This design was run with a modified .lib file in place of the original IHP SG13G2 PDK's. Gate delays, capacitances and power were changed (see the excerpt below), so these are not the results of the original IHP SG13G2. The PDK's .lef, .gds and wire RC files are unchanged.

$ cat src/rtl/max_tree_pkg.sv
// Shared definitions for the max/argmax tree: width helpers, tie-break rule, accumulator states.
// Latency: n/a (package only).
// Backpressure: n/a.
package max_tree_pkg;

    // Ceiling log2, evaluated at elaboration time for tree depth and index widths.
    function automatic int clog2(input int v);
        int r;
        r = 0;
        while ((1 << r) < v) r++;
        return r;
    endfunction

    // Width of the element-index field carried by every tree node.
    function automatic int idx_width(input int n);
        return (n > 1) ? clog2(n) : 1;
    endfunction

    // Width of the node any_valid flag.
    localparam int node_flag_w = 1;

    // Equal values keep the lower element index inside a beat and the earlier beat across beats.
    localparam bit tie_lower_wins = 1'b1;

    typedef enum logic {
        st_idle,
        st_acc
    } acc_state_t;

endpackage

$ cat src/rtl/max_tree_idx_acc_if.sv
// Beat input bundle and group result bundle of the max/argmax accumulator.
// Latency: n/a (wiring only).
// Backpressure: none; the producer may present one beat per enabled cycle.
// Ports: master drives cmp_in* and receives cmp_out*; slave (the datapath) is the reverse.
interface max_tree_idx_acc_if #(
    parameter int cmp_input_n    = 8,
    parameter int cmp_width      = 8,
    parameter int beat_cnt_width = 8
);
    import max_tree_pkg::*;

    localparam int idx_w = idx_width(cmp_input_n);

    logic [cmp_input_n*cmp_width-1:0] cmp_in;
    logic [cmp_input_n-1:0]           cmp_in_mask;
    logic                             cmp_in_signed;
    logic                             cmp_in_last;
    logic                             cmp_in_vld;

    logic [cmp_width-1:0]             cmp_out;
    logic [idx_w-1:0]                 cmp_out_idx;
    logic [beat_cnt_width-1:0]        cmp_out_beat;
    logic                             cmp_out_none;
    logic                             cmp_out_ovf;
    logic                             cmp_out_vld;

    modport master (
        output cmp_in, cmp_in_mask, cmp_in_signed, cmp_in_last, cmp_in_vld,
        input  cmp_out, cmp_out_idx, cmp_out_beat, cmp_out_none, cmp_out_ovf, cmp_out_vld
    );

    modport slave (
        input  cmp_in, cmp_in_mask, cmp_in_signed, cmp_in_last, cmp_in_vld,
        output cmp_out, cmp_out_idx, cmp_out_beat, cmp_out_none, cmp_out_ovf, cmp_out_vld
    );

endinterface

$ cat src/rtl/max_tree_node.sv
// One compare-select node of the max tree: forwards the larger valid child with its index.
// Latency: combinational.
// Backpressure: none.
// Ports: a/b values, a_idx/b_idx indices, a_v/b_v valid flags, signed_mode; y/y_idx/y_v result.
module max_tree_node
    import max_tree_pkg::*;
#(
    parameter int val_w = 8,
    parameter int idx_w = 3
) (
    input  logic [val_w-1:0] a,
    input  logic [val_w-1:0] b,
    input  logic [idx_w-1:0] a_idx,
    input  logic [idx_w-1:0] b_idx,
    input  logic             a_v,
    input  logic             b_v,
    input  logic             signed_mode,
    output logic [val_w-1:0] y,
    output logic [idx_w-1:0] y_idx,
    output logic             y_v
);

    logic b_gt;
    logic eq;
    logic pick_b;

    // Child a always covers the lower element indices, so a tie resolves toward a.
    always_comb begin
        b_gt   = signed_mode ? ($signed(b) > $signed(a)) : (b > a);
        eq     = (a == b);
        pick_b = b_v && (!a_v || b_gt || (eq && !tie_lower_wins));
        y      = pick_b ? b     : a;
        y_idx  = pick_b ? b_idx : a_idx;
        y_v    = a_v | b_v;
    end

endmodule

$ cat src/rtl/max_tree_idx_acc.sv
// Pipelined masked max/argmax tree feeding a per-group accumulator; one result per group.
// Latency: P+1 enabled cycles from last beat to cmp_out_vld, P = ceil(log2(n)/levels_per_stage).
// Backpressure: none; accepts one beat per enabled cycle, aclken low freezes every register.
// Ports: aclk, aresetn (async active-low), aclken, bus (slave side of max_tree_idx_acc_if).
module max_tree_idx_acc
    import max_tree_pkg::*;
#(
    parameter int cmp_input_n      = 8,
    parameter int cmp_width        = 8,
    parameter int levels_per_stage = 2,
    parameter int beat_cnt_width   = 8,
    parameter int simulation_delay = 1
) (
    input  logic              aclk,
    input  logic              aresetn,
    input  logic              aclken,
    max_tree_idx_acc_if.slave bus
);

    localparam int lv_n  = clog2(cmp_input_n);
    localparam int idx_w = idx_width(cmp_input_n);
    localparam int nodes = 2 * cmp_input_n - 1;
    localparam int fin   = nodes - 1;
    localparam int bw    = beat_cnt_width;

    // Registers here are plain edge-triggered; the delay parameter only has meaning in
    // behavioural models and is accepted so existing instantiations still elaborate.
    if (simulation_delay < 0) begin : g_neg_sim_delay
    end

    // Flattened tree: level l occupies [2n - (2n >> l), 2n - (2n >> (l+1))).
    logic [cmp_width-1:0] nd_val [nodes];
    logic [idx_w-1:0]     nd_idx [nodes];
    logic                 nd_v   [nodes];
    logic [lv_n:0]        sb_vld;
    logic [lv_n:0]        sb_last;
    logic [lv_n:0]        sb_sgn;

    for (genvar i = 0; i < cmp_input_n; i++) begin : g_leaf
        assign nd_val[i] = bus.cmp_in[i*cmp_width +: cmp_width];
        assign nd_idx[i] = idx_w'(i);
        assign nd_v[i]   = bus.cmp_in_mask[i];
    end
    assign sb_vld[0]  = bus.cmp_in_vld;
    assign sb_last[0] = bus.cmp_in_last;
    assign sb_sgn[0]  = bus.cmp_in_signed;

    for (genvar l = 1; l <= lv_n; l++) begin : g_lvl
        localparam int cnt    = cmp_input_n >> l;
        localparam int b_in   = 2 * cmp_input_n - ((2 * cmp_input_n) >> (l - 1));
        localparam int b_out  = 2 * cmp_input_n - ((2 * cmp_input_n) >> l);
        // A stage boundary after every levels_per_stage levels, and always after the root.
        localparam bit is_reg = ((l % levels_per_stage) == 0) || (l == lv_n);

        logic [cmp_width-1:0] c_val [cnt];
        logic [idx_w-1:0]     c_idx [cnt];
        logic                 c_v   [cnt];

        for (genvar j = 0; j < cnt; j++) begin : g_node
            max_tree_node #(
                .val_w (cmp_width),
                .idx_w (idx_w)
            ) u_node (
                .a           (nd_val[b_in + 2*j]),
                .b           (nd_val[b_in + 2*j + 1]),
                .a_idx       (nd_idx[b_in + 2*j]),
                .b_idx       (nd_idx[b_in + 2*j + 1]),
                .a_v         (nd_v[b_in + 2*j]),
                .b_v         (nd_v[b_in + 2*j + 1]),
                .signed_mode (sb_sgn[l-1]),
                .y           (c_val[j]),
                .y_idx       (c_idx[j]),
                .y_v         (c_v[j])
            );
        end

        if (is_reg) begin : g_reg
            logic [cmp_width-1:0] r_val [cnt];
            logic [idx_w-1:0]     r_idx [cnt];
            logic                 r_v   [cnt];
            logic                 r_vld;
            logic                 r_last;
            logic                 r_sgn;

            always_ff @(posedge aclk or negedge aresetn) begin
                if (!aresetn) begin
                    r_vld  <= 1'b0;
                    r_last <= 1'b0;
                    r_sgn  <= 1'b0;
                    for (int k = 0; k < cnt; k++) begin
                        r_val[k] <= '0;
                        r_idx[k] <= '0;
                        r_v[k]   <= 1'b0;
                    end
                end else if (aclken) begin
                    r_vld <= sb_vld[l-1];
                    if (sb_vld[l-1]) begin
                        r_last <= sb_last[l-1];
                        r_sgn  <= sb_sgn[l-1];
                        for (int k = 0; k < cnt; k++) begin
                            r_val[k] <= c_val[k];
                            r_idx[k] <= c_idx[k];
                            r_v[k]   <= c_v[k];
                        end
                    end
                end
            end

            for (genvar j = 0; j < cnt; j++) begin : g_out
                assign nd_val[b_out + j] = r_val[j];
                assign nd_idx[b_out + j] = r_idx[j];
                assign nd_v[b_out + j]   = r_v[j];
            end
            assign sb_vld[l]  = r_vld;
            assign sb_last[l] = r_last;
            assign sb_sgn[l]  = r_sgn;
        end else begin : g_comb
            for (genvar j = 0; j < cnt; j++) begin : g_out
                assign nd_val[b_out + j] = c_val[j];
                assign nd_idx[b_out + j] = c_idx[j];
                assign nd_v[b_out + j]   = c_v[j];
            end
            assign sb_vld[l]  = sb_vld[l-1];
            assign sb_last[l] = sb_last[l-1];
            assign sb_sgn[l]  = sb_sgn[l-1];
        end
    end

    // ------------------------------------------------------------------
    // Group accumulator
    // ------------------------------------------------------------------
    acc_state_t           state;
    logic [cmp_width-1:0] acc_val;
    logic [idx_w-1:0]     acc_idx;
    logic                 acc_v;
    logic [bw-1:0]        acc_beat;
    // One extra bit: reaching 2^bw means the incoming beat index no longer fits.
    logic [bw:0]          beat_cnt;
    logic                 ovf;

    logic [cmp_width-1:0] out_val_q;
    logic [idx_w-1:0]     out_idx_q;
    logic [bw-1:0]        out_beat_q;
    logic                 out_none_q;
    logic                 out_ovf_q;
    logic                 out_vld_q;

    logic                 beat_sat;
    logic [bw-1:0]        cur_beat;
    logic                 t_gt;
    logic                 take;
    logic [cmp_width-1:0] n_val;
    logic [idx_w-1:0]     n_idx;
    logic                 n_v;
    logic [bw-1:0]        n_beat;
    logic [bw:0]          n_cnt;
    logic                 n_ovf;

    always_comb begin
        beat_sat = beat_cnt[bw];
        cur_beat = beat_sat ? {bw{1'b1}} : beat_cnt[bw-1:0];
        t_gt     = sb_sgn[lv_n] ? ($signed(nd_val[fin]) > $signed(acc_val))
                                : (nd_val[fin] > acc_val);
        // Later beats must be strictly greater so the earliest occurrence is kept.
        take     = (state == st_idle) ||
                   (nd_v[fin] && (!acc_v || t_gt ||
                                  ((nd_val[fin] == acc_val) && !tie_lower_wins)));
        n_val    = take ? nd_val[fin] : acc_val;
        n_idx    = take ? nd_idx[fin] : acc_idx;
        n_v      = take ? nd_v[fin]   : acc_v;
        n_beat   = acc_beat;
        n_cnt    = beat_cnt;
        n_ovf    = ovf;
        if (state == st_idle) begin
            n_beat = '0;
            n_cnt  = (bw+1)'(1);
            n_ovf  = 1'b0;
        end else begin
            if (take) n_beat = cur_beat;
            if (!beat_sat) n_cnt = beat_cnt + (bw+1)'(1);
            n_ovf  = ovf | beat_sat;
        end
    end

    always_ff @(posedge aclk or negedge aresetn) begin
        if (!aresetn) begin
            state      <= st_idle;
            acc_val    <= '0;
            acc_idx    <= '0;
            acc_v      <= 1'b0;
            acc_beat   <= '0;
            beat_cnt   <= '0;
            ovf        <= 1'b0;
            out_val_q  <= '0;
            out_idx_q  <= '0;
            out_beat_q <= '0;
            out_none_q <= 1'b0;
            out_ovf_q  <= 1'b0;
            out_vld_q  <= 1'b0;
        end else if (aclken) begin
            out_vld_q <= 1'b0;
            if (sb_vld[lv_n]) begin
                acc_val  <= n_val;
                acc_idx  <= n_idx;
                acc_v    <= n_v;
                acc_beat <= n_beat;
                beat_cnt <= n_cnt;
                ovf      <= n_ovf;
                if (sb_last[lv_n]) begin
                    state      <= st_idle;
                    out_vld_q  <= 1'b1;
                    out_none_q <= !n_v;
                    out_ovf_q  <= n_ovf;
                    out_val_q  <= n_v ? n_val  : '0;
                    out_idx_q  <= n_v ? n_idx  : '0;
                    out_beat_q <= n_v ? n_beat : '0;
                end else begin
                    state <= st_acc;
                end
            end
        end
    end

    assign bus.cmp_out      = out_val_q;
    assign bus.cmp_out_idx  = out_idx_q;
    assign bus.cmp_out_beat = out_beat_q;
    assign bus.cmp_out_none = out_none_q;
    assign bus.cmp_out_ovf  = out_ovf_q;
    assign bus.cmp_out_vld  = out_vld_q;

endmodule

$ cat src/flat_wrapper.sv
// flat-port wrapper written by rule: the top's interface ports become plain ports
module max_tree_idx_acc_flat import max_tree_pkg::*;
#(
    parameter int cmp_input_n      = 8,
    parameter int cmp_width        = 8,
    parameter int levels_per_stage = 2,
    parameter int beat_cnt_width   = 8,
    parameter int simulation_delay = 1
)
  (aclk, aresetn, aclken, bus_cmp_in, bus_cmp_in_mask, bus_cmp_in_signed, bus_cmp_in_last, bus_cmp_in_vld, bus_cmp_out, bus_cmp_out_idx, bus_cmp_out_beat, bus_cmp_out_none, bus_cmp_out_ovf, bus_cmp_out_vld);
  max_tree_idx_acc_if #(.cmp_input_n(cmp_input_n), .cmp_width(cmp_width), .beat_cnt_width(beat_cnt_width)) bus_i ();
  input  logic aclk;
  input  logic aresetn;
  input  logic aclken;
  input wire logic [$bits(bus_i.cmp_in)-1:0] bus_cmp_in;
  input wire logic [$bits(bus_i.cmp_in_mask)-1:0] bus_cmp_in_mask;
  input wire logic [$bits(bus_i.cmp_in_signed)-1:0] bus_cmp_in_signed;
  input wire logic [$bits(bus_i.cmp_in_last)-1:0] bus_cmp_in_last;
  input wire logic [$bits(bus_i.cmp_in_vld)-1:0] bus_cmp_in_vld;
  output wire logic [$bits(bus_i.cmp_out)-1:0] bus_cmp_out;
  output wire logic [$bits(bus_i.cmp_out_idx)-1:0] bus_cmp_out_idx;
  output wire logic [$bits(bus_i.cmp_out_beat)-1:0] bus_cmp_out_beat;
  output wire logic [$bits(bus_i.cmp_out_none)-1:0] bus_cmp_out_none;
  output wire logic [$bits(bus_i.cmp_out_ovf)-1:0] bus_cmp_out_ovf;
  output wire logic [$bits(bus_i.cmp_out_vld)-1:0] bus_cmp_out_vld;
  assign bus_i.cmp_in = bus_cmp_in;
  assign bus_i.cmp_in_mask = bus_cmp_in_mask;
  assign bus_i.cmp_in_signed = bus_cmp_in_signed;
  assign bus_i.cmp_in_last = bus_cmp_in_last;
  assign bus_i.cmp_in_vld = bus_cmp_in_vld;
  assign bus_cmp_out = bus_i.cmp_out;
  assign bus_cmp_out_idx = bus_i.cmp_out_idx;
  assign bus_cmp_out_beat = bus_i.cmp_out_beat;
  assign bus_cmp_out_none = bus_i.cmp_out_none;
  assign bus_cmp_out_ovf = bus_i.cmp_out_ovf;
  assign bus_cmp_out_vld = bus_i.cmp_out_vld;
  max_tree_idx_acc #(.cmp_input_n(cmp_input_n), .cmp_width(cmp_width), .levels_per_stage(levels_per_stage), .beat_cnt_width(beat_cnt_width), .simulation_delay(simulation_delay)) u_core (.aclk(aclk), .aresetn(aresetn), .aclken(aclken), .bus(bus_i));
endmodule
$ cat config.mk
export PLATFORM = ihp-sg13g2
export DESIGN_NAME = max_tree_idx_acc_flat
export DESIGN_NICKNAME = d
export VERILOG_FILES = /design/src/rtl/max_tree_pkg.sv /design/src/rtl/max_tree_idx_acc_if.sv /design/src/rtl/max_tree_node.sv /design/src/rtl/max_tree_idx_acc.sv /design/src/flat_wrapper.sv
export SDC_FILE = /design/constraint.sdc
export NUM_CORES = 1
export LEC_CHECK = 0
export BUFFER_PORTS_ARGS = -buffer_cell sg13g2_buf_2
export CELL_PAD_IN_SITES_DETAIL_PLACEMENT = 1
export CELL_PAD_IN_SITES_GLOBAL_PLACEMENT = 1
export CORE_ASPECT_RATIO = 0.9
export CORE_UTILIZATION = 30
export CTS_CLUSTER_DIAMETER = 100
export DETAILED_ROUTE_END_ITERATION = 10
export GPL_TIMING_DRIVEN = 0
export LIB_FILES = /design/modified/sg13g2_stdcell_typ_1p20V_25C.lib
export PLACE_DENSITY = 0.59
export SKIP_LAST_GASP = 1
export SYNTH_ARGS = -nofsm -noshare
export SYNTH_HDL_FRONTEND = slang
export SYNTH_SLANG_ARGS = --single-unit
$ cat constraint.sdc
create_clock -name aclk -period 2.44 [get_ports aclk]
set_input_delay 0.488 -clock aclk [delete_from_list [all_inputs] [get_ports aclk]]
set_output_delay 0.488 -clock aclk [all_outputs]
set_load 0.05 [all_outputs]
$ cat ihp-sg13g2_excerpts/config.mk
# Some lines of ihp-sg13g2/config.mk
# The design's config.mk overrides what is set with ?=.
export DONT_USE_CELLS += \
sg13g2_lgcp_1 \
sg13g2_sighold \
sg13g2_slgcp_1 \
sg13g2_dfrbp_2
export MIN_ROUTING_LAYER    ?= Metal2
export MAX_ROUTING_LAYER    ?= Metal5
$ cat ihp-sg13g2_excerpts/tech.lef
# Some lines of ihp-sg13g2/lef/sg13g2_tech.lef
LAYER Metal2
  TYPE ROUTING ;
  DIRECTION VERTICAL ;
  PITCH 0.48 ;
  WIDTH 0.20 ;
END Metal2
LAYER Metal3
  TYPE ROUTING ;
  DIRECTION HORIZONTAL ;
  PITCH 0.42 ;
  WIDTH 0.20 ;
END Metal3
LAYER Metal4
  TYPE ROUTING ;
  DIRECTION VERTICAL ;
  PITCH 0.48 ;
  WIDTH 0.20 ;
END Metal4
LAYER Metal5
  TYPE ROUTING ;
  DIRECTION HORIZONTAL ;
  PITCH 0.42 ;
  WIDTH 0.20 ;
END Metal5
# Some lines of ihp-sg13g2/lef/sg13g2_stdcell.lef
SITE CoreSite
  CLASS CORE ;
  SIZE 0.48 BY 3.78 ;
END CoreSite
$ cat ihp-sg13g2_excerpts/setRC.tcl
# Some lines of ihp-sg13g2/setRC.tcl
# kohm/um and pF/um, for estimates until the routed wires are extracted.
set_layer_rc -layer Metal2 -resistance 2.53519E-03 -capacitance 1.69121E-04
set_layer_rc -layer Metal3 -resistance 1.54329E-03 -capacitance 1.82832E-04
set_layer_rc -layer Metal4 -resistance 6.31424E-04 -capacitance 1.66454E-04
set_layer_rc -layer Metal5 -resistance 6.84051E-04 -capacitance 8.57431E-05
set_wire_rc -signal -resistance 2.07259E-03 -capacitance 1.73072E-04
set_wire_rc -clock -resistance 2.48603E-03 -capacitance 1.44812E-04
$ cat ihp-sg13g2_excerpts/modified/cells.lib
/* modified .lib (not the original values) */
/* Excerpt of the modified library that the flow read. Cells: for some kinds of gate, the type with
   the most total area after synthesis of run 1. It also covers part of the worst setup path after
   layout of run 1. Some of that path's arcs have their delay table, with only the index points near
   the path's slews and loads. Of an arc's conditions, only those that set its delay on the path are
   kept. The other tables are samples, cut to their first index points. Other cells, attributes and
   tables are omitted. */
/* /design/modified/sg13g2_stdcell_typ_1p20V_25C.lib (modified) */
library (sg13g2_stdcell_typ_1p20V_25C) {
  delay_model : table_lookup;
  capacitive_load_unit (1,pf);
  leakage_power_unit : "1pW";
  time_unit : "1ns";
  voltage_unit : "1V";
  nom_voltage : 1.2;
  power_lut_template (POWER_7x7ds1) {
    variable_1 : input_transition_time;
    variable_2 : total_output_net_capacitance;
  }
  lu_table_template (TIMING_DELAY_7x7ds1) {
    variable_1 : input_net_transition;
    variable_2 : total_output_net_capacitance;
  }
  power_lut_template (passive_POWER_7x1ds1) {
    variable_1 : input_transition_time;
  }
  cell (sg13g2_a21oi_1) {
    area : 9.072;
    pin (Y) {
      direction : "output";
      function : "!((A1*A2)+B1)";
      timing () {
        related_pin : "A2";
        timing_sense : negative_unate;
        timing_type : combinational;
        cell_fall (TIMING_DELAY_7x7ds1) {
          index_1 ("0.0186, 0.0966");
          index_2 ("0.001, 0.0234, 0.039");
          values ( \
            "0.0358556, 0.113359, 0.165847", \
            "0.0594707, 0.143978, 0.196902" \
          );
        }
      }
    }
    pin (A1) {
      direction : "input";
      capacitance : 0.00265225;
    }
    pin (A2) {
      direction : "input";
      capacitance : 0.00268355;
    }
    pin (B1) {
      direction : "input";
      capacitance : 0.0025329;
    }
  }
  cell (sg13g2_a221oi_1) {
    area : 14.5152;
    cell_leakage_power : 108.921;
    pin (Y) {
      direction : "output";
      function : "!((A1*A2)+(B1*B2)+C1)";
    }
    pin (A1) {
      direction : "input";
      capacitance : 0.00261056;
    }
    pin (A2) {
      direction : "input";
      capacitance : 0.00264217;
    }
    pin (B1) {
      direction : "input";
      capacitance : 0.00257359;
    }
    pin (B2) {
      direction : "input";
      capacitance : 0.00265812;
    }
    pin (C1) {
      direction : "input";
      capacitance : 0.00251319;
    }
  }
  cell (sg13g2_and2_1) {
    area : 9.072;
    cell_leakage_power : 90.8226;
    pin (X) {
      direction : "output";
      function : "(A*B)";
      timing () {
        related_pin : "A";
        timing_sense : positive_unate;
        timing_type : combinational;
        cell_rise (TIMING_DELAY_7x7ds1) {
          index_1 ("0.0186, 0.0966, 0.174");
          index_2 ("0.001, 0.0234");
          values ( \
            "0.0563529, 0.11482", \
            "0.0837141, 0.143008", \
            "0.101669, 0.161666" \
          );
        }
      }
    }
    pin (A) {
      direction : "input";
      capacitance : 0.00213575;
    }
    pin (B) {
      direction : "input";
      capacitance : 0.00213034;
    }
  }
  cell (sg13g2_buf_8) {
    area : 23.5872;
    cell_leakage_power : 394.833;
    pin (X) {
      direction : "output";
      function : "A";
      timing () {
        related_pin : "A";
        timing_sense : positive_unate;
        timing_type : combinational;
        cell_fall (TIMING_DELAY_7x7ds1) {
          index_1 ("0.0186, 0.0966, 0.174");
          index_2 ("0.001, 0.1872");
          values ( \
            "0.0706057, 0.144014", \
            "0.112222, 0.186985", \
            "0.139929, 0.217116" \
          );
        }
      }
    }
    pin (A) {
      direction : "input";
      capacitance : 0.0087371;
    }
  }
  cell (sg13g2_dfrbpq_1) {
    area : 48.9888;
    cell_leakage_power : 270.573;
    pin (Q) {
      direction : "output";
      function : "IQ";
      timing () {
        related_pin : "CLK";
        timing_sense : non_unate;
        timing_type : rising_edge;
        cell_rise (TIMING_DELAY_7x7ds1) {
          index_1 ("0.0186, 0.0966");
          index_2 ("0.001, 0.0234");
          values ( \
            "0.115671, 0.163951", \
            "0.143473, 0.192179" \
          );
        }
      }
    }
    pin (CLK) {
      direction : "input";
      capacitance : 0.0025758;
      internal_power () {
        rise_power (passive_POWER_7x1ds1) {
          index_1 ("0.0186, 0.0966, 0.174");
          values ( \
            "0.00718042, 0.00692933, 0.00694648" \
          );
        }
      }
    }
    pin (D) {
      direction : "input";
      capacitance : 0.00132025;
    }
    pin (RESET_B) {
      direction : "input";
      capacitance : 0.00473059;
    }
    ff (IQ,IQN) {
      clear : "RESET_B'";
      clocked_on : "CLK";
      next_state : "D";
    }
  }
  cell (sg13g2_inv_1) {
    area : 5.4432;
    cell_leakage_power : 42.8422;
    pin (Y) {
      direction : "output";
      function : "!(A)";
      timing () {
        related_pin : "A";
        timing_sense : negative_unate;
        timing_type : combinational;
        cell_rise (TIMING_DELAY_7x7ds1) {
          index_1 ("0.0186, 0.0966, 0.174");
          index_2 ("0.001, 0.0234");
          values ( \
            "0.0135727, 0.056032", \
            "0.02629, 0.0840701", \
            "0.0326431, 0.10628" \
          );
        }
      }
    }
    pin (A) {
      direction : "input";
      capacitance : 0.00286745;
    }
  }
  cell (sg13g2_mux2_1) {
    area : 18.144;
    cell_leakage_power : 236.485;
    pin (X) {
      direction : "output";
      function : "(!S*A0)+(S*A1)";
      timing () {
        related_pin : "S";
        timing_sense : negative_unate;
        timing_type : combinational;
        when : "(A0 * !A1)";
        cell_fall (TIMING_DELAY_7x7ds1) {
          index_1 ("0.0186, 0.0966");
          index_2 ("0.001, 0.0234");
          values ( \
            "0.102569, 0.151466", \
            "0.127274, 0.176118" \
          );
        }
      }
      internal_power () {
        related_pin : "S";
        rise_power (POWER_7x7ds1) {
          index_1 ("0.0186, 0.0966, 0.174");
          index_2 ("0.001, 0.0234, 0.039");
          values ( \
            "0.00571837, 0.00595814, 0.00597547", \
            "0.00566082, 0.00588844, 0.00592523", \
            "0.00564116, 0.00582418, 0.00586299" \
          );
        }
      }
    }
    pin (A0) {
      direction : "input";
      capacitance : 0.00289177;
    }
    pin (A1) {
      direction : "input";
      capacitance : 0.00299999;
    }
    pin (S) {
      direction : "input";
      capacitance : 0.00525232;
    }
  }
  cell (sg13g2_nand2_1) {
    area : 7.2576;
    cell_leakage_power : 60.1217;
    pin (Y) {
      direction : "output";
      function : "!(A*B)";
    }
    pin (A) {
      direction : "input";
      capacitance : 0.00222217;
    }
    pin (B) {
      direction : "input";
      capacitance : 0.00229315;
    }
  }
  cell (sg13g2_nand4_1) {
    area : 10.8864;
    pin (Y) {
      direction : "output";
      function : "!(A*B*C*D)";
      timing () {
        related_pin : "C";
        timing_sense : negative_unate;
        timing_type : combinational;
        cell_fall (TIMING_DELAY_7x7ds1) {
          index_1 ("0.0186, 0.0966, 0.174");
          index_2 ("0.001, 0.0234");
          values ( \
            "0.0578085, 0.187693", \
            "0.0765332, 0.209584", \
            "0.089617, 0.228614" \
          );
        }
      }
    }
    pin (A) {
      direction : "input";
      capacitance : 0.00221069;
    }
    pin (B) {
      direction : "input";
      capacitance : 0.00231796;
    }
    pin (C) {
      direction : "input";
      capacitance : 0.00233238;
    }
    pin (D) {
      direction : "input";
      capacitance : 0.00230949;
    }
  }
  cell (sg13g2_nor2_1) {
    area : 7.2576;
    cell_leakage_power : 51.4126;
    pin (Y) {
      direction : "output";
      function : "!(A+B)";
    }
    pin (A) {
      direction : "input";
      capacitance : 0.0022501;
    }
    pin (B) {
      direction : "input";
      capacitance : 0.0021601;
    }
  }
  cell (sg13g2_nor4_1) {
    area : 10.8864;
    pin (Y) {
      direction : "output";
      function : "!(A+B+C+D)";
      timing () {
        related_pin : "D";
        timing_sense : negative_unate;
        timing_type : combinational;
        cell_rise (TIMING_DELAY_7x7ds1) {
          index_1 ("0.0186, 0.0966, 0.174");
          index_2 ("0.001, 0.0234, 0.039");
          values ( \
            "0.0434823, 0.207817, 0.319696", \
            "0.0584016, 0.223358, 0.335759", \
            "0.0699896, 0.23989, 0.352196" \
          );
        }
      }
    }
    pin (A) {
      direction : "input";
      capacitance : 0.00221019;
    }
    pin (B) {
      direction : "input";
      capacitance : 0.00222222;
    }
    pin (C) {
      direction : "input";
      capacitance : 0.00219952;
    }
    pin (D) {
      direction : "input";
      capacitance : 0.00209612;
    }
  }
  cell (sg13g2_o21ai_1) {
    area : 9.072;
    cell_leakage_power : 83.5824;
    pin (Y) {
      direction : "output";
      function : "!((A1+A2)*B1)";
      timing () {
        related_pin : "A1";
        timing_sense : negative_unate;
        timing_type : combinational;
        cell_rise (TIMING_DELAY_7x7ds1) {
          index_1 ("0.0186, 0.0966, 0.174");
          index_2 ("0.001, 0.0234, 0.039");
          values ( \
            "0.0695152, 0.232572, 0.344223", \
            "0.0991622, 0.266273, 0.378219", \
            "0.118439, 0.295116, 0.407471" \
          );
        }
      }
      internal_power () {
        related_pin : "B1";
        rise_power (POWER_7x7ds1) {
          index_1 ("0.0186, 0.0966");
          index_2 ("0.001, 0.0234");
          values ( \
            "0.00134639, 0.00175468", \
            "0.00122446, 0.00156704" \
          );
        }
      }
    }
    pin (A1) {
      direction : "input";
      capacitance : 0.00357384;
    }
    pin (A2) {
      direction : "input";
      capacitance : 0.00354104;
    }
    pin (B1) {
      direction : "input";
      capacitance : 0.00340221;
    }
  }
  cell (sg13g2_or4_1) {
    area : 14.5152;
    cell_leakage_power : 81.9119;
    pin (X) {
      direction : "output";
      function : "(A+B+C+D)";
      timing () {
        related_pin : "A";
        timing_sense : positive_unate;
        timing_type : combinational;
        cell_fall (TIMING_DELAY_7x7ds1) {
          index_1 ("0.0186, 0.0966");
          index_2 ("0.001, 0.0234, 0.039");
          values ( \
            "0.128564, 0.188571, 0.216905", \
            "0.146632, 0.206625, 0.235454" \
          );
        }
      }
    }
    pin (A) {
      direction : "input";
      capacitance : 0.00248434;
    }
    pin (B) {
      direction : "input";
      capacitance : 0.00239726;
    }
    pin (C) {
      direction : "input";
      capacitance : 0.00236581;
    }
    pin (D) {
      direction : "input";
      capacitance : 0.002287;
    }
  }
  cell (sg13g2_xnor2_1) {
    area : 14.5152;
    cell_leakage_power : 216.191;
    pin (Y) {
      direction : "output";
      function : "!(A^B)";
      timing () {
        related_pin : "A";
        timing_sense : non_unate;
        timing_type : combinational;
        cell_rise (TIMING_DELAY_7x7ds1) {
          index_1 ("0.0186, 0.0966");
          index_2 ("0.001, 0.0234");
          values ( \
            "0.041885, 0.14354", \
            "0.0630921, 0.168309" \
          );
        }
      }
    }
    pin (A) {
      direction : "input";
      capacitance : 0.00539692;
    }
    pin (B) {
      direction : "input";
      capacitance : 0.00488478;
    }
  }
}
Results with the modified .lib:
**Word-level counts from Yosys, hierarchy flattened**

Cells that the tools add are included.

- Register bits after elaboration: 95
- Output and inout bits: 22
- Logic and storage cells: 124

- $add $sub $neg: 1
- $lt $le $gt $ge: 16
- Equality and inequality tests: 1
- Multiplexer cells: 37
- Bitwise logic cells: 9
- Reductions and logical operators: 31

Operators by type and width:

| cell | number |
|---|---|
| 8-bit greater-than comparator | 16 |
| 8-bit two-way mux | 13 |
| 9-bit two-way mux | 2 |
| 1-bit two-way mux | 17 |
| 3-bit two-way mux | 5 |
| 9-bit by 1-bit adder with 9-bit output (second input constant) | 1 |
| 1-bit logical NOT | 9 |
| 1-bit logical OR | 9 |
| 1-bit logical AND | 8 |
| 1-bit bitwise OR | 8 |
| 2-bit AND reduction | 3 |
| 3-bit AND reduction | 2 |
| 2-bit inequality test (second input constant) | 1 |
| 1-bit NOT | 1 |

**Depth between registers and ports, before layout**

Gate-level depths: netlist of run 1.

- Word-level depth: 10
- Depth in mapped cells: 18

**Modules after synthesis**

A second synthesis of run 1 with hierarchy kept.

- Cell total of the unflattened synthesis: 879
- Area total of the unflattened synthesis: 13,825.3 um^2

Modules (own cells, without submodules):

| module | instances | cells an instance | area each (um^2) | seq. area each (um^2) |
|---|---|---|---|---|
| max_tree_idx_acc | 1 | 424 | 8,440.1 | 4,653.9 |
| max_tree_node | 7 | 65 | 769.3 | 0.0 |

**Worst setup path after synthesis of run 1**

OpenSTA, ideal clock, no wires.

- Path kind: input-to-reg
- Start: input bus_cmp_in[38]
- End: register u_core.g_lvl[2].g_reg.r_val[7] (netlist bit)
- Setup time: 89 ps
- Arrival time: 2,120 ps
- Data required time: 2,351 ps
- Path slack: 231 ps
- Stages: 18
- Path buffers: 5
- Cells stage by stage: buf_8 > xnor2_1 > nand4_1 > or4_1 > nand2b_1 > a221oi_1 > buf_8 > buf_16 > mux2_2 > xor2_1 > or4_1 > nand3_1 > a221oi_1 > o21ai_1 > buf_4 > buf_16 > a21o_1 > nand3_1

- Cells in the longest elaborated chain, start to end: 10
- Elaborated cells between the ends (all ways): 12

RTL lines:

| item | RTL line | RTL |
|---|---|---|
| start, declared | flat_wrapper.sv:15 | `input wire logic [$bits(bus_i.cmp_in)-1:0] bus_cmp_in;` |
| 8-bit greater-than comparator | max_tree_node.sv:29 | `b_gt = signed_mode ? ($signed(b) > $signed(a)) : (b > a);` |
| 1-bit two-way mux | max_tree_node.sv:29 |  |
| 1-bit logical OR | max_tree_node.sv:31 | `pick_b = b_v && (!a_v \|\| b_gt \|\| (eq && !tie_lower_wins));` |
| 1-bit logical AND | max_tree_node.sv:31 |  |
| 8-bit two-way mux (*) | max_tree_node.sv:32 | `y = pick_b ? b : a;` |
| 8-bit greater-than comparator | max_tree_node.sv:29 |  |
| 1-bit two-way mux | max_tree_node.sv:29 |  |
| 1-bit logical OR | max_tree_node.sv:31 |  |
| 1-bit logical AND | max_tree_node.sv:31 |  |
| 8-bit two-way mux (*) | max_tree_node.sv:32 |  |
| end signal, assigned by index | max_tree_idx_acc.sv:101 | `r_val[k] <= c_val[k];` |
| end, declared | max_tree_idx_acc.sv:78 | `logic [cmp_width-1:0] r_val [cnt];` |

Every way passes the cells marked *; elsewhere a longest branch is shown, timed or not.
A chain may end at the register's enable or synchronous reset.

**Worst setup path after layout of run 1**

- Start: input bus_cmp_in[31]
- End: register u_core.g_lvl[2].g_reg.r_val[8] (netlist bit)

Same word-level chain as after synthesis.

**Cells and area after synthesis of run 1, for the excerpt's cell types**

Cells by type:

| cell | number | total area (um^2) |
|---|---|---|
| dfrbpq_1 | 94 | 4,604.9 |
| mux2_1 | 72 | 1,306.4 |
| o21ai_1 | 87 | 789.3 |
| nand2_1 | 94 | 682.2 |
| inv_1 | 91 | 495.3 |
| nor2_1 | 66 | 479.0 |
| xnor2_1 | 33 | 479.0 |
| buf_8 | 18 | 424.6 |
| a221oi_1 | 28 | 406.4 |
| a21oi_1 | 43 | 390.1 |
| nand4_1 | 19 | 206.8 |
| nor4_1 | 19 | 206.8 |
| and2_1 | 13 | 117.9 |
| or4_1 | 4 | 58.1 |
| types not in the excerpt (22) | 256 | 2,807.4 |
| total | 937 | 13,454.3 |

**Slew, load and delay along the final worst setup path of run 1**

Extracted parasitics: loads include the wires, and delays are computed at the effective capacitance, not at the whole load.

- Path kind: input-to-reg
- Input arrival: 0.4880 ns

Arcs:

| cell | pins | transitions | wire delay to the input (ns) | slew at the input (ns) | fanout | output load (pF) | cell delay (ns) |
|---|---|---|---|---|---|---|---|
| buf_2 | A to X | fall to fall | 0.0000 | 0.0001 | 4 | 0.0189 | 0.0855 |
| xor2_1 | A to X | fall to fall | 0.0001 | 0.0451 | 2 | 0.0078 | 0.0894 |
| or4_1 | A to X | fall to fall | 0.0001 | 0.0518 | 2 | 0.0103 | 0.1611 |
| nor4_1 | D to Y | fall to rise | 0.0002 | 0.0441 | 2 | 0.0058 | 0.0839 |
| nand2_1 | A to Y | rise to fall | 0.0000 | 0.0951 | 1 | 0.0043 | 0.0505 |
| a221oi_1 | B1 to Y | fall to rise | 0.0000 | 0.0359 | 1 | 0.0094 | 0.1449 |
| buf_8 | A to X | rise to rise | 0.0000 | 0.1469 | 2 | 0.0100 | 0.1269 |
| buf_4 | A to X | rise to rise | 0.0000 | 0.0280 | 8 | 0.0574 | 0.1363 |
| mux2_1 | S to X | rise to fall | 0.0006 | 0.0803 | 1 | 0.0124 | 0.1469 |
| buf_8 | A to X | fall to fall | 0.0001 | 0.0456 | 6 | 0.0296 | 0.0962 |
| xnor2_1 | A to Y | fall to rise | 0.0006 | 0.0300 | 1 | 0.0064 | 0.0696 |
| nand4_1 | C to Y | rise to fall | 0.0001 | 0.0658 | 2 | 0.0119 | 0.1330 |
| o21ai_1 | A1 to Y | fall to rise | 0.0001 | 0.1178 | 2 | 0.0088 | 0.1633 |
| a21o_1 | A1 to X | rise to rise | 0.0001 | 0.1287 | 1 | 0.0099 | 0.1274 |
| buf_8 | A to X | rise to rise | 0.0001 | 0.0450 | 8 | 0.0406 | 0.0939 |
| buf_8 | A to X | rise to rise | 0.0012 | 0.0375 | 3 | 0.0196 | 0.0810 |
| buf_4 | A to X | rise to rise | 0.0001 | 0.0266 | 8 | 0.0342 | 0.1144 |
| a21oi_1 | A2 to Y | rise to fall | 0.0002 | 0.0552 | 1 | 0.0091 | 0.0761 |
| o21ai_1 | A1 to Y | fall to rise | 0.0001 | 0.0756 | 1 | 0.0032 | 0.1076 |

- Arrival time: 2.5800 ns
- Data required time: 2.6846 ns
- Path slack: 0.1046 ns

Results with the modified .lib:
==> metrics.cfg, run 1 <==
[run_status]
run_status=finished with violations
failed_checks=max-fanout violations

[clock_tree]
cts_buffer_depth=2
tritoncts=done
worstSkewPairLatency_ns=0.35
master_cell_of_the_clock_root_buffer=sg13g2_buf_8
htreeDepth=4
path_clk_slew_ns=0.03
clock-sinks=94
cts_made_buffers=17

[die]
io_pins=100
n_tap_cell=0
area_of_the_die_um2=60920
row_count=52
initial_utilization_pct=30.74
core_area_um2=43780
die-height_um=235.9
die_width_um=258.2

[timing]
max_freq_ghz=0.4282
pins_over_their_fanout_limit=1
finalSetupTns_ns=0
whs_ns=0.2022
worst-slew-pin-transition_ns=0.2888
setup_ws_ns=0.1046
hold_viol=0
finalSetupViolations=0
grt_setup_unrepaired=true
finalCritPeriodShare_pct=95.71
period_minus_slack_ns=2.335
drv_slew=0
worst_clock_skew_ns=0.009195
slew_headroom_pct=88.48

[cells_and_area]
post_layout_nonfiller_instances=1097
layout-area-overhead-vs-synth_pct=15.14
fraction_of_layout_cells_with_a_size_suffix_above_1_pct=15.59
antenna_cells=0
nets=1175

[worst_setup_path]
worstSetupEndpointType=flop
critPathKind=primary input to flop
cp.arrival_ns=2.58
rr_startpoint=u_core.g_lvl[3].g_reg.r_val[0]
path_common_cell=sg13g2_buf_8
crit_required_ns=2.68
critical_path.slowest_cell=sg13g2_or4_1
critical_path.cell_chain=buf_2 -> xor2_1 -> or4_1 -> nor4_1 -> nand2_1 -> a221oi_1 -> buf_8 -> buf_4 -> mux2_1 -> buf_8 -> xnor2_1 -> nand4_1 -> o21ai_1 -> a21o_1 -> buf_8 -> buf_8 -> buf_4 -> a21oi_1 -> o21ai_1
max_stage_delay_ns=0.16
regToRegEndpoint=u_core.acc_idx[0]
biggest_fanout_along_the_worst_timing_path=8
reg2reg_depth=15
critical_path_source_type=primary input
rrSetupSlack_ns=0.30

[detailed_routing]
finalWirelength_um=30100
detailedRoute.firstIterationViolations=215
via_count=6817
dr.pass1.iters=4
routed_via_density=6.214
detail-route-antenna-nets=0
detail_route.drc_violations=0
wl_per_cell_um=27.44

[flow_run]
maxCapViolCount=0

[yosys]
library_cells_used_by_synthesis=36
synth-seq-cells=94
syn-mean-instance-area_um2=14.36
synth_seq_area_share_pct=34.23
synth_cells=937
ys_dominant_reg_cell=sg13g2_dfrbpq_1
ys.warnings.count=1
synth.net_count=1015
synth.cell_area_um2=13460

[grt]
grt_first_pass_wirelength_um=47840
first_global_vias=7512
gr-total-overflow=0
grt_max_degree=17
grt.total_usage_pct=6.593
number_of_antenna_violations_at_the_first_check_in_global_routing=0

[worst_hold_path]
min_path_type=flop to flop
worstHoldEndpoint=u_core.g_lvl[2].g_reg.r_idx[2]
hp-start=u_core.g_lvl[2].g_reg.r_idx[2]
holdPathStages=1

[power]
standby_leakage_power_uw=1.486
power_per_cell_area_nw_per_um2=327.8
max-vdd-ir-drop_mv=9.302

[placed_design]
placed_instances=1075
dpl_worst_slack_ns=-0.7178
dp.final_hpwl_um=24710
io_buffers=91
place_congestion=0.5242

==> layer usage <==
metal   wire length, um  GRT usage (%)  share of wire [%]  vias to the layer above
Metal5                0              0                  0                        -
Metal4              156              0               0.52                        0
Metal3            14650          11.68                 49                       46
Metal2            15290          14.95                 51                     3128
Metal1                -              -                  -                     3643
==> sequential cells by signal (all words and copies together) (netlist names), 8 cells and up <==
name                      flops
u_core.bus.cmp_out            8
u_core.acc_beat               8
u_core.g_lvl.g_reg.r_idx      8
u_core.bus.cmp_out_beat       8
u_core.acc_val                8
u_core.g_lvl.g_reg.r_val     24
u_core.beat_cnt               9
==> what timing repair did <==
item,in CTS,in global routing
gates cloned,0,0
endpoints found under the setup margin,16,16
pin swaps,0,12
gates resized for setup,9,12
hold endpoints to repair,0,0
setup buffers,1,2
hold buffers,0,0
==> where the power goes <==
group	internal, uW	switching (uW)
combinational	743	1090
clock	811	468
sequential	1750	222
total	3300	1780
==> worst max-delay path by stage <==
stage,to,slack (ns),from,depth (start not counted)
floorplan,u_core.g_lvl[2].g_reg.r_val[7],0.23,bus_cmp_in[38],18
global placement,u_core.g_lvl[2].g_reg.r_val[7],-0.03,bus_cmp_in[36],18
detailed placement,u_core.g_lvl[2].g_reg.r_val[9],-0.72,bus_cmp_in_signed,20
CTS,u_core.g_lvl[2].g_reg.r_val[15],0.005,bus_cmp_in_signed,21
global route,u_core.g_lvl[2].g_reg.r_val[15],-0.03,bus_cmp_in[7],21
finish,u_core.g_lvl[2].g_reg.r_val[8],0.10,bus_cmp_in[31],19
==> placed cells by master (no fill, tap or decap), types with 2 or more instances in the layout <==
master,n
sg13g2_a22oi_1,33
sg13g2_nor4_1,19
sg13g2_nor2_1,66
sg13g2_nand3_1,29
sg13g2_nand2_1,94
sg13g2_nand2b_1,40
sg13g2_nor2b_2,2
sg13g2_a21oi_1,43
sg13g2_nand4_1,19
sg13g2_xnor2_1,33
sg13g2_mux2_2,12
sg13g2_a21o_1,27
sg13g2_and4_2,2
sg13g2_inv_1,91
sg13g2_nor3_1,11
sg13g2_and4_1,3
sg13g2_mux2_1,70
sg13g2_nor2b_1,29
sg13g2_or2_1,5
sg13g2_dfrbpq_1,94
sg13g2_nand3b_1,2
sg13g2_buf_1,66
sg13g2_buf_8,21
sg13g2_o21ai_1,87
sg13g2_buf_4,8
sg13g2_buf_16,18
sg13g2_buf_2,103
sg13g2_or4_1,4
sg13g2_and2_1,13
sg13g2_a221oi_1,28
sg13g2_xor2_1,19
==> through the flow <==
| step | cell area, um^2 | total power [uW] | util, % |
|---|---|---|---|
| 6_report | 15490 | 5079 | 35.39 |
| 5_1_grt | 15490 | 5444 | 35.39 |
| 4_1_cts | 15420 | 5117 | 35.22 |
| 3_5_place_dp | 14620 | 3814 | 33.40 |
| 3_3_place_gp | 14280 | 3722 | 32.62 |
| 2_1_floorplan | 13460 | 3227 | - |
==> cell usage after synthesis (8+ instances only) <==
library cell | n | area, um^2
sg13g2_a21oi_1 | 43 | 390.1
sg13g2_and2_1 | 13 | 117.9
sg13g2_nand4_1 | 19 | 206.8
sg13g2_o21ai_1 | 87 | 789.3
sg13g2_nor4_1 | 19 | 206.8
sg13g2_nor2_1 | 66 | 479.0
sg13g2_buf_2 | 8 | 72.58
sg13g2_buf_8 | 18 | 424.6
sg13g2_nor3_1 | 11 | 99.79
sg13g2_xnor2_1 | 33 | 479.0
sg13g2_mux2_2 | 10 | 199.6
sg13g2_nand2b_1 | 41 | 372.0
sg13g2_nand3_1 | 29 | 263.1
sg13g2_nor2b_1 | 29 | 263.1
sg13g2_a221oi_1 | 28 | 406.4
sg13g2_inv_1 | 91 | 495.3
sg13g2_a21o_1 | 27 | 342.9
sg13g2_nand2_1 | 94 | 682.2
sg13g2_xor2_1 | 19 | 275.8
sg13g2_mux2_1 | 72 | 1306
sg13g2_buf_1 | 25 | 181.4
sg13g2_dfrbpq_1 | 94 | 4605
sg13g2_a22oi_1 | 33 | 358.0
==> logic make-up after synthesis <==
kind of cell | count (synthesis) | share of synthesized area (%)
AND/OR/NAND/NOR | 343 | 22.20
XOR/XNOR | 52 | 5.610
multiplexers | 82 | 11.19
AO/OA/AOI/OAI | 218 | 17.00
buffers and inverters | 148 | 9.777
flip-flops | 94 | 34.23
==> cell type report <==
cell class | count | area (um^2)
fillers | 3195 | 28280
multi-input cells | 695 | 7544
flip-flops and latches | 94 | 4605
repair buffers | 141 | 1261
plain buffers | 56 | 812.9
clock buffers | 19 | 767.5
inverters | 92 | 502.6
==> worst max-delay path: cells and delay by family <==
family / cells / cell delay, ns
AOI/OAI and AO/OA: 5 / 0.62
xor gates and xnor gates: 2 / 0.16
buffers and inverters: 7 / 0.74
muxes: 1 / 0.15
and+or+nand+nor: 4 / 0.42
(Power assumes the default switching activity.)
==> inputs of run 2 (changes only) <==
--- a/config.mk
+++ b/config.mk
@@ -15,6 +15,7 @@
 export GPL_TIMING_DRIVEN = 0
 export LIB_FILES = /design/modified/sg13g2_stdcell_typ_1p20V_25C.lib
 export PLACE_DENSITY = 0.59
+export SETUP_SLACK_MARGIN = 0.15
 export SKIP_LAST_GASP = 1
 export SYNTH_ARGS = -nofsm -noshare
 export SYNTH_HDL_FRONTEND = slang
Results with the modified .lib:
==> metrics.cfg, run 2 (synthesis results as in run 1) <==
[run_status]
run_status=finished with violations
failed_checks=max-fanout violations

[grt]
routing_usage_on_metal3_pct=11.69  ; about the same
grt_max_degree=17  ; unchanged
number_of_antenna_violations_at_the_first_check_in_global_routing=0  ; unchanged
top_usage_layer=Metal2
grt_first_pass_wirelength_um=48240  ; +0.84%
gr_layer_usage_metal2_pct=15.17  ; +0.21 points
first_global_vias=7553  ; +0.55%
gr-total-overflow=0  ; unchanged
grt.total_usage_pct=6.642  ; +0.049 points
global_route.usage.metal4_pct=0  ; unchanged

[clock_tree]
clock-sinks=94  ; unchanged
master_cell_of_the_clock_root_buffer=sg13g2_buf_8
cts_made_buffers=17  ; unchanged
htreeDepth=4  ; unchanged
worstSkewPairLatency_ns=0.35  ; about the same
tritoncts=done
path_clk_slew_ns=0.03  ; about the same
hold_buffers=0  ; unchanged
cts_buffer_depth=2  ; unchanged

[power]
p_switching_uw=1795  ; +1.1%
switching_share_pct=34.85  ; -0.13 points
power_per_cell_area_nw_per_um2=319.4  ; -2.6%
intPower_uw=3355  ; +1.6%
power.combinational.fraction_pct=36.9  ; +0.9 points
standby_leakage_power_uw=1.458  ; -1.9%
share_seq_of_total_power_pct=38.2  ; -0.6 points
power.clock.fraction_pct=24.9  ; -0.3 points
max-vdd-ir-drop_mv=9.358  ; +0.60%
p_total_uw=5152  ; +1.4%

[worst_setup_path]
reg2reg_depth=15  ; unchanged
regToRegEndpoint=u_core.g_lvl[3].g_reg.r_val[7]
critPathKind=primary input to flop
rr_startpoint=u_core.g_lvl[2].g_reg.r_val[0]
crit_path_start=bus_cmp_in[13]
cp.arrival_ns=2.49  ; -0.09 ns
biggest_fanout_along_the_worst_timing_path=8  ; unchanged
critical_path_source_type=primary input
setup.worst_path.end=u_core.g_lvl[2].g_reg.r_val[15]
rrSetupSlack_ns=0.43  ; +0.13 ns
worstSetupEndpointType=flop
crit_required_ns=2.69  ; about the same

[timing]
period_minus_slack_ns=2.241  ; -0.09473 ns
finalSetupTns_ns=0  ; unchanged
setup_ws_ns=0.1993  ; +0.09473 ns
pins_over_their_fanout_limit=1  ; unchanged
worst-slew-pin-transition_ns=0.2842  ; -0.004608 ns
slew_headroom_pct=88.66  ; +0.18 points
grt_setup_unrepaired=true
max_freq_ghz=0.4463  ; +4.2%
finalCritPeriodShare_pct=91.83  ; -3.9 points
drv_slew=0  ; unchanged
hold_viol=0  ; unchanged
finalSetupViolations=0  ; unchanged
worst_clock_skew_ns=0.009044  ; -0.0001507 ns

[cells_and_area]
mostFrequentLayoutCell=sg13g2_buf_2
layout_common_cells=sg13g2_buf_2 (96), sg13g2_dfrbpq_1 (94), sg13g2_nand2_1 (93)
fillers=3158  ; -1.2%
largest_register_ffs=24  ; unchanged
nets=1207  ; +2.7%
antenna_cells=0  ; unchanged
layout-area-overhead-vs-synth_pct=19.86
largestRegisters=u_core.g_lvl.g_reg.r_val: 24 flops, u_core.beat_cnt: 9 flops
registers.top_by_ff_count=u_core.g_lvl.g_reg.r_val
fraction_of_layout_cells_with_a_size_suffix_above_1_pct=16.65  ; +1.1 points

[detailed_routing]
detailedRoute.firstIterationViolations=254  ; +18%
finalWirelength_um=30670  ; +1.9%
wl_per_cell_um=27.16  ; -1.0%
dr.pass1.iters=6  ; +2
via_count=6923  ; +1.6%
detail_route.drc_violations=0  ; unchanged
detail-route-antenna-nets=0  ; unchanged
routed_via_density=6.132  ; -1.3%

[die]
row_count=52  ; unchanged
die_width_um=258.2  ; unchanged
area_of_the_die_um2=60920  ; unchanged
die-height_um=235.9  ; unchanged
n_tap_cell=0  ; unchanged
io_pins=100  ; unchanged
core_area_um2=43780  ; unchanged
initial_utilization_pct=30.74  ; unchanged

[placed_design]
dpl_worst_slack_ns=-0.7178  ; unchanged
dp.final_hpwl_um=24710  ; unchanged
place_congestion=0.5242  ; unchanged
io_buffers=91  ; unchanged

[worst_hold_path]
min_path_type=flop to flop

[flow_run]
maxCapViolCount=0  ; unchanged

==> run 2: per-layer routing <==
layer   routed length (um)  vias to the layer above  part of all wire (%)
Metal1                   -                     3707                     -
Metal2               15870                     3176                    52
Metal3               14680                       40                    48
Metal4                 108                        0                  0.35
Metal5                   0                        -                     0
==> run 2: power groups by stage <==
stage,sequential [uW],clock [uW],combinational [uW]
4_1_cts,1980,1300,1860
5_1_grt,2030,1360,2130
3_3_place_gp,1980,0,1740
6_report,1970,1280,1900
2_1_floorplan,2100,0,1130
3_5_place_dp,1990,0,1830
==> run 2: worst max-delay path, cell delays in order <==
cell and delay, ns:
sg13g2_buf_8 0.07, sg13g2_nor2b_2 0.07, sg13g2_a221oi_1 0.06, sg13g2_o21ai_1 0.13
sg13g2_a22oi_1 0.09, sg13g2_a221oi_1 0.17, sg13g2_buf_8 0.14, sg13g2_buf_16 0.08
sg13g2_buf_1 0.08, sg13g2_mux2_2 0.16, sg13g2_xnor2_1 0.06, sg13g2_nand4_1 0.12
sg13g2_o21ai_1 0.13, sg13g2_a221oi_1 0.06, sg13g2_a21o_1 0.12, sg13g2_buf_8 0.09
sg13g2_buf_8 0.08, sg13g2_buf_8 0.09, sg13g2_a21o_1 0.09, sg13g2_o21ai_1 0.08
==> run 2: repair_timing <==
item	CTS	global route
cloned	0	0
setup buffers	15	20
endpoints found under the setup margin	19	43
pin swaps	9	32
gates resized for setup	22	43
==> run 2: final cells by class <==
| type | count | area, um^2 | share of cell area [%] |
|---|---|---|---|
| Buffer | 56 | 843.7 | 5.231 |
| Clock buffer | 19 | 767.5 | 4.759 |
| Inverter | 92 | 513.5 | 3.184 |
| Multi-Input combinational cell | 695 | 7579 | 46.99 |
| Sequential cell | 94 | 4605 | 28.55 |
| Timing Repair Buffer | 173 | 1820 | 11.28 |
==> run 2: worst min path at each step <==
stage	from	to	slack, ns	depth (start not counted)
3_5_place_dp	u_core.g_lvl[2].g_reg.r_idx[2]	u_core.g_lvl[2].g_reg.r_idx[2]	0.20	1
5_1_grt	u_core.g_lvl[2].g_reg.r_idx[2]	u_core.g_lvl[2].g_reg.r_idx[2]	0.22	1
2_1_floorplan	u_core.ovf	u_core.ovf	0.19	2
4_1_cts	u_core.g_lvl[2].g_reg.r_idx[2]	u_core.g_lvl[2].g_reg.r_idx[2]	0.20	1
3_3_place_gp	u_core.g_lvl[2].g_reg.r_idx[2]	u_core.g_lvl[2].g_reg.r_idx[2]	0.19	1
6_report	u_core.g_lvl[2].g_reg.r_idx[2]	u_core.g_lvl[2].g_reg.r_idx[2]	0.20	1
==> run 2: per-stage QoR <==
stage | utilization, % | hold WS [ns] | instance area, um^2 | instances
global route | 36.84 | 0.2151 | 16130 | 1129
floorplan | - | 0.1852 | 13460 | 937
finish | 36.84 | 0.2019 | 16130 | 1129
CTS | 35.63 | 0.2042 | 15600 | 1109
detailed placement | 33.40 | 0.1968 | 14620 | 1075
global placement | 32.62 | 0.1938 | 14280 | 1028
==> inputs of run 3 (changes only) <==
==> constraint.sdc (replaced) <==
create_clock -name aclk -period 2.8 [get_ports aclk]
set_input_delay 0.56 -clock aclk [delete_from_list [all_inputs] [get_ports aclk]]
set_output_delay 0.56 -clock aclk [all_outputs]
set_load 0.05 [all_outputs]
Results with the modified .lib:
==> metrics.cfg, run 3 (synthesis results as in run 1) <==
[clock_tree]
cts_made_buffers=17  ; unchanged
master_cell_of_the_clock_root_buffer=sg13g2_buf_8
hold_buffers=0  ; unchanged
tritoncts=done
clock-sinks=94  ; unchanged
path_clk_slew_ns=0.03  ; about the same
worstSkewPairLatency_ns=0.35  ; about the same
cts_buffer_depth=2  ; unchanged
post-cts-setup-buffer-count=0  ; -15
htreeDepth=4  ; unchanged

[worst_setup_path]
rr_startpoint=u_core.g_lvl[3].g_reg.r_val[0]
rrSetupSlack_ns=0.67  ; +0.24 ns
critical_path_source_type=primary input
biggest_fanout_along_the_worst_timing_path=8  ; unchanged
cp.arrival_ns=2.76  ; +0.27 ns
critPathKind=primary input to flop
crit_path_start=bus_cmp_in[36]
worstSetupEndpointType=flop
crit_required_ns=3.05  ; +0.36 ns

[detailed_routing]
via_count=6813  ; -1.6%
dr_wl_metal4_um=118  ; +9.3%
finalWirelength_um=30050  ; -2.0%
wirelength_metal2_um=15260  ; -3.8%
dr.pass1.iters=4  ; -2
routed_via_density=6.228  ; +1.6%
detailedRoute.firstIterationViolations=226  ; -11%
detail_route.drc_violations=0  ; unchanged
detail-route-antenna-nets=0  ; unchanged
wl_metal3_um=14670  ; about the same
routed.top_layer=Metal4
wl_per_cell_um=27.47  ; +1.1%

[grt]
gr-total-overflow=0  ; unchanged
grt_first_pass_wirelength_um=47820  ; -0.87%
grt.total_usage_pct=6.591  ; -0.050 points
grt_max_degree=17  ; unchanged
number_of_antenna_violations_at_the_first_check_in_global_routing=0  ; unchanged
first_global_vias=7512  ; -0.54%

[placed_design]
dp.final_hpwl_um=24710  ; unchanged
place_congestion=0.5242  ; unchanged
placed_cell_area_um2=14620  ; unchanged
placed_instances=1075  ; unchanged
dpl_worst_slack_ns=-0.4298  ; +0.2880 ns
io_buffers=91  ; unchanged

[cells_and_area]
registers.top_by_ff_count=u_core.g_lvl.g_reg.r_val
largest_register_ffs=24  ; unchanged
post_layout_nonfiller_instances=1094  ; -3.1%
multi_input_comb_area_um2=7535  ; -0.57%
antenna_cells=0  ; unchanged
fillers=3197  ; +1.2%
nets=1172  ; -2.9%
design_area_um2=15420  ; -4.4%
layout-area-overhead-vs-synth_pct=14.59
fraction_of_layout_cells_with_a_size_suffix_above_1_pct=15.17  ; -1.5 points
regArea_um2=4605  ; unchanged
final_core_util_pct=35.22  ; -1.6 points
mostFrequentLayoutCell=sg13g2_buf_2
layout_common_cells=sg13g2_buf_2 (105), sg13g2_nand2_1 (94), sg13g2_dfrbpq_1 (94)
largestRegisters=u_core.g_lvl.g_reg.r_val: 24 flops, u_core.beat_cnt: 9 flops

[worst_hold_path]
min_path_type=flop to flop
hp-start=u_core.g_lvl[2].g_reg.r_idx[2]

[die]
area_of_the_die_um2=60920  ; unchanged
core_area_um2=43780  ; unchanged
initial_utilization_pct=30.74  ; unchanged
n_tap_cell=0  ; unchanged
die-height_um=235.9  ; unchanged
die_width_um=258.2  ; unchanged
row_count=52  ; unchanged
io_pins=100  ; unchanged

[timing]
finalSetupViolations=0  ; unchanged
worst_clock_skew_ns=0.009229  ; +0.0001848 ns
drv_slew=0  ; unchanged
setup_ws_ns=0.2946  ; +0.09529 ns
grt_setup_unrepaired=true
finalCritPeriodShare_pct=89.48
finalSetupTns_ns=0  ; unchanged
hold_viol=0  ; unchanged
period_minus_slack_ns=2.505
slew_headroom_pct=88.66  ; unchanged
pins_over_their_fanout_limit=1  ; unchanged
max_freq_ghz=0.3991
worst-slew-pin-transition_ns=0.2842  ; unchanged

[flow_run]
maxCapViolCount=0  ; unchanged

[power]
power_per_cell_area_nw_per_um2=286.4  ; -10%
max-vdd-ir-drop_mv=8.096  ; -13%
standby_leakage_power_uw=1.489  ; +2.1%

[run_status]
run_status=finished with violations
failed_checks=max-fanout violations

## run 3: worst max-delay path: stages
cell and delay, ns:
sg13g2_buf_2 0.09, sg13g2_nand2b_1 0.10, sg13g2_o21ai_1 0.10, sg13g2_and4_2 0.17
sg13g2_nor4_1 0.03, sg13g2_a221oi_1 0.15, sg13g2_buf_8 0.14, sg13g2_buf_16 0.08
sg13g2_buf_2 0.15, sg13g2_mux2_2 0.18, sg13g2_xor2_1 0.10, sg13g2_or4_1 0.15
sg13g2_nand3_1 0.03, sg13g2_a221oi_1 0.07, sg13g2_o21ai_1 0.12, sg13g2_buf_4 0.17
sg13g2_buf_16 0.09, sg13g2_buf_1 0.14, sg13g2_a21o_1 0.11, sg13g2_nand3_1 0.04
## run 3: metal layers
metal / global-route usage (%) / vias to the layer above
Metal4: 0 / 0
Metal5: 0 / -
Metal1: - / 3634
Metal2: 14.94 / 3147
Metal3: 11.69 / 32
## run 3: where the power goes
part / switching (uW) / total (uW) / internal [uW]
sequential: 194 / 1720 / 1520
combinational: 943 / 1580 / 640
clock: 409 / 1120 / 707
## run 3: cell type report
type	instances	area share, %
plain buffers	56	5.272
multi-input cells	695	48.87
repair buffers	138	7.755
inverters	92	3.260
flip-flops and latches	94	29.87
clock buffers	19	4.978
## run 3: final timing paths
kind / endpoint / cells past startpoint
max in group asynchronous: u_core.bus.cmp_out[1] / 4
worst max register to register: u_core.acc_val[1] / 15
worst min register to register: u_core.g_lvl[2].g_reg.r_idx[2] / 1
worst min-delay path: u_core.g_lvl[2].g_reg.r_idx[2] / 1
min in group asynchronous: u_core.beat_cnt[5] / 2
worst max-delay path: u_core.g_lvl[2].g_reg.r_val[7] / 20
## run 3: timing repair
item	4_1_cts	5_1_grt
resized for setup	3	7
endpoints found under the setup margin	11	14
pin swaps	0	1
## run 3: metrics by stage
| stage | hold WS, ns | total power (uW) |
|---|---|---|
| floorplan | 0.1852 | 2812 |
| global placement | 0.1938 | 3244 |
| detailed placement | 0.1968 | 3323 |
| CTS | 0.2042 | 4456 |
| global route | 0.2151 | 4735 |
| finish | 0.2019 | 4416 |
